<file path="src/rtl/slink_fifo_rd_stream.sv">
// slink_fifo_rd_stream
//   Read-side adapter that sits directly on the async FIFO read port, in the
//   read clock domain. It turns the FIFO's combinational rempty/rinc/rdata
//   interface into a registered valid/ready stream. A two-entry skid buffer
//   (head + tail) keeps throughput at one word per cycle while out_data
//   comes straight from a register.
//
// Ports
//   clk          read-domain clock (same as FIFO read side)
//   reset        synchronous, active-high reset
//   enable       1: new FIFO pops allowed; 0: no pops, buffer still drains
//   flush        single-cycle pulse, discards all buffered words
//   fifo_rempty  FIFO empty flag
//   fifo_rdata   FIFO head word, valid whenever fifo_rempty=0
//   fifo_rinc    FIFO pop strobe
//   out_valid    stream word available
//   out_ready    downstream accepts the word
//   out_data     stream word (registered head entry)
//   buf_count    number of buffered words (0..2)
//   idle         buffer empty and FIFO empty
//   word_cnt     (only with SLINK_FIFO_RD_STREAM_CNT_EN) saturating count of
//                delivered words, cleared by reset and flush
//
// Optional feature macro: SLINK_FIFO_RD_STREAM_CNT_EN

module slink_fifo_rd_stream #(
  parameter int DATA_SIZE = 40
) (
  input  logic                 clk,
  input  logic                 reset,
  input  logic                 enable,
  input  logic                 flush,
  input  logic                 fifo_rempty,
  input  logic [DATA_SIZE-1:0] fifo_rdata,
  output logic                 fifo_rinc,
  output logic                 out_valid,
  input  logic                 out_ready,
  output logic [DATA_SIZE-1:0] out_data,
  output logic [1:0]           buf_count,
  output logic                 idle
`ifdef SLINK_FIFO_RD_STREAM_CNT_EN
  ,
  output logic [15:0]          word_cnt
`endif
);

  logic [DATA_SIZE-1:0] head_p0;
  logic [DATA_SIZE-1:0] tail_p0;
  logic [1:0]           count_p0;
  logic                 push;
  logic                 take;

  // Pop decision uses only registered state and inputs; there is deliberately
  // no path from out_ready, so the FIFO read side never waits on downstream.
  assign fifo_rinc = ~reset & ~flush & enable & ~fifo_rempty & (count_p0 != 2'd2);
  assign push      = fifo_rinc;
  assign out_valid = (count_p0 != 2'd0);
  assign take      = out_valid & out_ready;
  assign out_data  = head_p0;
  assign buf_count = count_p0;
  assign idle      = (count_p0 == 2'd0) & fifo_rempty;

  // ---- Stage p0: skid buffer (head/tail entries + occupancy) ----
  always_ff @(posedge clk) begin
    if (reset) begin
      count_p0 <= 2'd0;
      head_p0  <= '0;
      tail_p0  <= '0;
    end else if (flush) begin
      // Entries keep stale contents; only occupancy matters.
      count_p0 <= 2'd0;
    end else begin
      case (count_p0)
        2'd0: begin
          if (push) begin
            head_p0  <= fifo_rdata;
            count_p0 <= 2'd1;
          end
        end
        2'd1: begin
          case ({push, take})
            2'b10: begin
              tail_p0  <= fifo_rdata;
              count_p0 <= 2'd2;
            end
            2'b01: count_p0 <= 2'd0;
            // Head leaves and the new word replaces it in the same edge.
            2'b11: head_p0 <= fifo_rdata;
            default: ;
          endcase
        end
        2'd2: begin
          // push cannot occur here: fifo_rinc is gated at count 2.
          if (take) begin
            head_p0  <= tail_p0;
            count_p0 <= 2'd1;
          end
        end
        default: count_p0 <= 2'd0;
      endcase
    end
  end

`ifdef SLINK_FIFO_RD_STREAM_CNT_EN
  function automatic logic [15:0] sat_inc(input logic [15:0] v);
    return (v == 16'hFFFF) ? v : v + 16'd1;
  endfunction

  logic [15:0] word_cnt_p0;

  // ---- Stage p0: delivered-word counter ----
  always_ff @(posedge clk) begin
    if (reset || flush) begin
      word_cnt_p0 <= 16'd0;
    end else if (take) begin
      word_cnt_p0 <= sat_inc(word_cnt_p0);
    end
  end

  assign word_cnt = word_cnt_p0;
`endif

endmodule

</file>
<file path="config.mk">
export PLATFORM = asap7
export DESIGN_NAME = slink_fifo_rd_stream
export DESIGN_NICKNAME = d
export VERILOG_FILES = /design/src/rtl/slink_fifo_rd_stream.sv
export SDC_FILE = /design/constraint.sdc
export NUM_CORES = 1
export LEC_CHECK = 0
export BUFFER_PORTS_ARGS = -buffer_cell BUFx3_ASAP7_75t_R
export CAP_MARGIN = 5
export CORE_MARGIN = 1.5
export CORE_UTILIZATION = 51
export CORNER = TC
export DETAILED_ROUTE_END_ITERATION = 16
export PLACE_DENSITY = 0.84
export SYNTH_ARGS = -nofsm -noshare
export SYNTH_HDL_FRONTEND = slang
export SYNTH_SLANG_ARGS = --single-unit
</file>
<file path="constraint.sdc">
# times in ps, capacitances in fF
create_clock -name clk -period 225 [get_ports clk]
set_input_delay 45 -clock clk [delete_from_list [all_inputs] [get_ports clk]]
set_output_delay 45 -clock clk [all_outputs]
set_load 5 [all_outputs]
</file>
==> impl_metrics.tcl, run 1 <==
set metrics [dict create \
    slew_viol_final 0 \
    status "finished, violations left" \
    io_pins 91 \
    grt_max_degree 41 \
    hold_viol 0 \
    htreeDepth 3 \
    drive_gt1_share_pct 49.84 \
    fmax_mhz 3629 \
    cts_max_path_buffers 2 \
    syn_nets 565 \
    clock_skew_ps 3.782 \
    cap_violations 0 \
    fp.dieH_um 14.04 \
    synth_flop_cell "DFFHQNx1" \
    grt_overflow 0 \
    fp.dieArea_um2 197.1 \
    period_minus_slack_ps 275.6 \
    cts_tree "done" \
    antenna_cells 0 \
    cp_max_fo 20 \
    cp-end-kind "flop" \
    gp_congestion 0.5322 \
    drc 0 \
    finalPower_w 0.0008700 \
    synth.area.top_cells "DFFHQNx1 38%, OA211x2 23%, NOR2x1 6.1%" \
    clock_sinks 82 \
    stdcell_area_um2 79.67 \
    max_slew_margin_pct 69.31 \
    synth.cell_area_um2 62.14 \
    yosys.area.top_type "DFFHQNx1" \
    portBuffers 90 \
    cp-start-kind "flop" \
    cp.arrival_ps 329 \
    worst_slack_ps -50.59 \
    setup_viol 87 \
    dr.pass1.iters 3 \
    start_util_pct 52.23 \
    violations "setup timing" \
    worst_pin_slew_ps 98.22 \
    period_share_pct 122.5 \
    drtIter0Drc 113 \
    grt_pass1_vias 4636 \
    power.density_nw_per_um2 10920 \
    dpl.cell_count 667 \
    crit_path_frequent_cell "BUFx6f" \
    cp_data_required_time_ps 278 \
    synth_top_area_share_pct 38.48 \
    syn_area_per_cell_um2 0.1197 \
    critPathMaxStageDelay_ps 73 \
    postCtsHoldBufs 0 \
    yosysMostFrequentCell "OA211x2" \
    p_leak_nw 96.20 \
    gr-usage-all-layers_pct 8.741 \
    via_count 5173 \
    yosysSeqAreaShare_pct 38.48 \
    hold_ws_ps 7.619 \
    slowest_stage "DFFHQNx2" \
    ys_types 24 \
    rsz0062_at_grt "true" \
    tns_ps -3324 \
    num_rows 40 \
    drtAntennaViolNets 0 \
    wire_per_inst_um 2.176 \
    fillCellCount 581 \
    hold_class "input pin to flop" \
    grt_pass1_wl_um 2262 \
    synthArstFlopShare_pct 0 \
    cts_buffers 9 \
    core_um2 119.0 \
    cp_cell_sequence "INVx6, BUFx6f, OR4x2, OAI21x1, BUFx6f, AO21x1" \
    synth_commonest_cells "121 x OA211x2, 84 x INVx1, 82 x DFFHQNx1" \
    dpl_cell_area_um2 71.62 \
    crit_type "flop to flop" \
    yosysWarningCount 1 \
    final_nets 676 \
    viasPerCell 7.245 \
    die_x_um 14.04 \
    clk_pin_slew_ps 27 \
    ir_worst_vdd_uv 6271 \
    final_cells 714 \
    ys_ff_latch 82 \
    clockRootBuffer "BUFx4" \
    synthCells 519 \
    wl_um 1554 \
    area_growth_pct 28.20 \
    clk_latency_ps 65 \
    dpl.hpwl_um 917.7 \
]
-- routing by layer --
layer | global-route usage, % | routed length [um] | share of wire [%]
M7 | 0 | 0 | 0
M2 | 19.91 | 542 | 35
M4 | 3.564 | 230 | 15
M3 | 16.16 | 715 | 46
M6 | 0 | 0 | 0
M5 | 3.287 | 65 | 4.2
-- area by class of cell --
| cell class | instances | area, um^2 | area share, % |
|---|---|---|---|
| multi-input combinational | 301 | 31.00 | 38.91 |
| sequential | 82 | 23.93 | 30.03 |
| timing repair buffer | 150 | 16.30 | 20.46 |
| inverter | 86 | 3.922 | 4.923 |
| tap | 80 | 2.333 | 2.928 |
| clock buffer | 14 | 2.085 | 2.617 |
| clock inverter | 1 | 0.1021 | 0.1281 |
-- timing repair --
action | 4_1_cts | 5_1_grt
pin swaps | 2 | 13
endpoints found under the hold margin | 0 | 0
setup endpoints to repair | 85 | 87
gates resized for setup | 29 | 55
setup buffers | 6 | 13
gates cloned | 6 | 12
-- path summary, 6_finish.rpt --
kind,start,end,slack (ps),cells after the start
max,buf_count[1],out_data[18],-51,6
min,fifo_rdata[27],tail_p0[27],8,2
max reg2reg,buf_count[1],out_data[18],-51,6
min reg2reg,tail_p0[5],tail_p0[5],83,2
-- power breakdown --
group	switching (W)	internal [W]	total (W)
combinational	0.0000470	0.0000492	0.0000962
clock	0.000153	0.000182	0.000336
sequential	0.00000319	0.000435	0.000438
total	0.000203	0.000666	0.000870
-- logic make-up (layout without fill, tap and decap cells) --
| group | after synthesis | after routing | synth area share (%) |
|---|---|---|---|
| AOI/OAI and AO/OA | 165 | 165 | 29.42 |
| buffers and inverters | 137 | 251 | 12.90 |
| DFF | 82 | 82 | 38.48 |
| and+or+nand+nor | 135 | 136 | 19.19 |
-- cells in the final DEF (no fill, tap or decap), types with 2 or more instances in the layout --
master    synthesis  layout
OA211x2         121     121
OR2x2             2       2
BUFx6f            5      33
OR3x1            41      41
NAND2x1          42      32
BUFx3            10     105
AO21x1           32      32
BUFx4f            0       4
BUFx12f           0       6
NOR2x1           43      43
AO21x2            8       8
INVx1            84      83
DFFHQNx1         82      81
NAND2x2           0      10
INVx6             0       2
OR4x2             1       2
BUFx4             0      10
BUFx10            0       4
-- state kept, by name (all words and copies together) (netlist names) --
signal,cells
out_data,40
tail_p0,40
buf_count,2
-- stage by stage --
step	worst slack, ps	util [%]
5_1_grt	-54.55	66.96
3_3_place_gp	-31.55	60.20
2_1_floorplan	-25.48	-
6_report	-50.59	66.96
3_5_place_dp	-35.25	60.20
4_1_cts	-46.62	63.76
-- critical path: cells and delay by family, from the launching register on --
kind | cells | cell delay (ps)
simple gates | 1 | 56
buf+inv | 3 | 66
flops | 1 | 72
compound gates | 2 | 64
Power figures use the tool's default switching activity.
==> inputs of run 2 (changes only) <==
CELL_PAD_IN_SITES_DETAIL_PLACEMENT = 1   (was unset)
CELL_PAD_IN_SITES_GLOBAL_PLACEMENT = 2   (was unset)
CORE_UTILIZATION = 32   (was 51)
PLACE_DENSITY = unset   (was 0.84)
PLACE_DENSITY_LB_ADDON = 0.1   (was unset)
SKIP_CTS_REPAIR_TIMING = 1   (was unset)
==> impl_metrics.tcl, run 2 (synthesis results as in run 1) <==
set metrics [dict create \
    fmax_mhz 3447 \
    drtIter0Drc 87 \
    dpl.hpwl_um 1061 \
    clk_pin_slew_ps 27 \
    layout_common_cells "121 x OA211x2, 112 x BUFx3, 83 x INVx1" \
    rsz0062_at_grt "true" \
    clk_latency_ps 65 \
    fp.dieH_um 16.94 \
    gp_congestion 0.5163 \
    dr.pass1.iters 4 \
    cts_buffers 9 \
    drtAntennaViolNets 0 \
    clock_sinks 82 \
    crit_type "flop to primary output" \
    clock_skew_ps 4.269 \
    status "finished, violations left" \
    cp_data_required_time_ps 180 \
    hold_class "input pin to flop" \
    final_nets 666 \
    gr-usage-all-layers_pct 7.003 \
    grt_pass1_wl_um 2554 \
    dpl_cell_area_um2 72.43 \
    worst_slack_ps -65.07 \
    tns_ps -2981 \
    period_share_pct 128.9 \
    cp-start-kind "flop" \
    power.density_nw_per_um2 10300 \
    stdcell_area_um2 77.64 \
    portBuffers 90 \
    die_x_um 16.94 \
    antenna_cells 0 \
    wl_um 1774 \
    hold_viol 0 \
    core_um2 191.1 \
    drc 0 \
    start_util_pct 32.52 \
    ir_worst_vdd_uv 2830 \
    io_pins 91 \
    p_leak_nw 89.88 \
    worst_pin_slew_ps 92.84 \
    cts_max_path_buffers 2 \
    pre_cts_slack_ps -34.71 \
    fp.dieArea_um2 286.8 \
    cp-end-kind "primary output" \
    clockRootBuffer "BUFx4" \
    cap_violations 0 \
    viasPerCell 7.077 \
    cts_tree "done" \
    cp.arrival_ps 245 \
    grt_overflow 0 \
    num_rows 51 \
    drive_gt1_share_pct 48.16 \
    htreeDepth 3 \
    setup_viol 86 \
    slew_viol_final 0 \
    wire_per_inst_um 2.440 \
    grt_pass1_vias 4870 \
    final_common_cell "OA211x2" \
    area_growth_pct 24.94 \
    max_slew_margin_pct 70.99 \
    violations "setup timing" \
    cp_max_fo 4 \
    period_minus_slack_ps 290.1 \
    grt_max_degree 44 \
    via_count 5145 \
]
run 2: cell count changes in the layout (fill, tap and decap cells not counted), sizes merged:
cell	change
BUF	-11
INV	+3
OR5	-1
run 2: worst max-delay path: stages, from the launching register on:
cell and delay (ps):
DFFHQNx2 78, INVx6 14, BUFx6f 17, AND2x4 21
BUFx6f 18, NOR2x2 10, BUFx6f 20
run 2: stage by stage:
step | std cells | total power (W) | util, % | hold slack [ps]
global route | 727 | 0.0008248 | 40.63 | 1.086
finish | 727 | 0.0007995 | 40.63 | 8.079
floorplan | 519 | 0.0005117 | - | 64.40
global placement | 691 | 0.0005497 | 37.90 | 80.46
detailed placement | 691 | 0.0005499 | 37.90 | 80.75
CTS | 707 | 0.0008046 | 38.74 | 4.332
run 2: layout make-up:
class | instances | area [um^2]
clock buffers | 12 | 1.312
clock inverters | 4 | 0.2916
fillers | 1233 | 113.5
inverters | 86 | 3.893
multi-input cells | 300 | 30.52
flip-flops and latches | 82 | 23.93
well taps | 102 | 2.974
repair buffers | 141 | 14.73
run 2: worst paths after layout:
path,from,end,slack (ps),cells after the start
worst min register to register,tail_p0[2],tail_p0[2],83,2
worst max register to register,buf_count[1],tail_p0[14],-49,6
worst min-delay path,fifo_rdata[25],tail_p0[25],8,2
worst max-delay path,buf_count[1],fifo_rinc,-65,6
run 2: per-layer routing:
layer	vias to the layer above	global-route usage, %	wire length [um]
M7	-	0	0
M6	0	0	0
M5	0	2.277	59
M4	54	2.439	144
M3	267	12.62	804
M2	2858	17.07	766
M1	1966	-	-
run 2: power breakdown:
part / total, W / switching, W / internal (W)
clock network: 0.000266 / 0.000156 / 0.000110
registers: 0.000438 / 0.00000324 / 0.000435
logic: 0.0000950 / 0.0000470 / 0.0000479
total: 0.000799 / 0.000206 / 0.000593
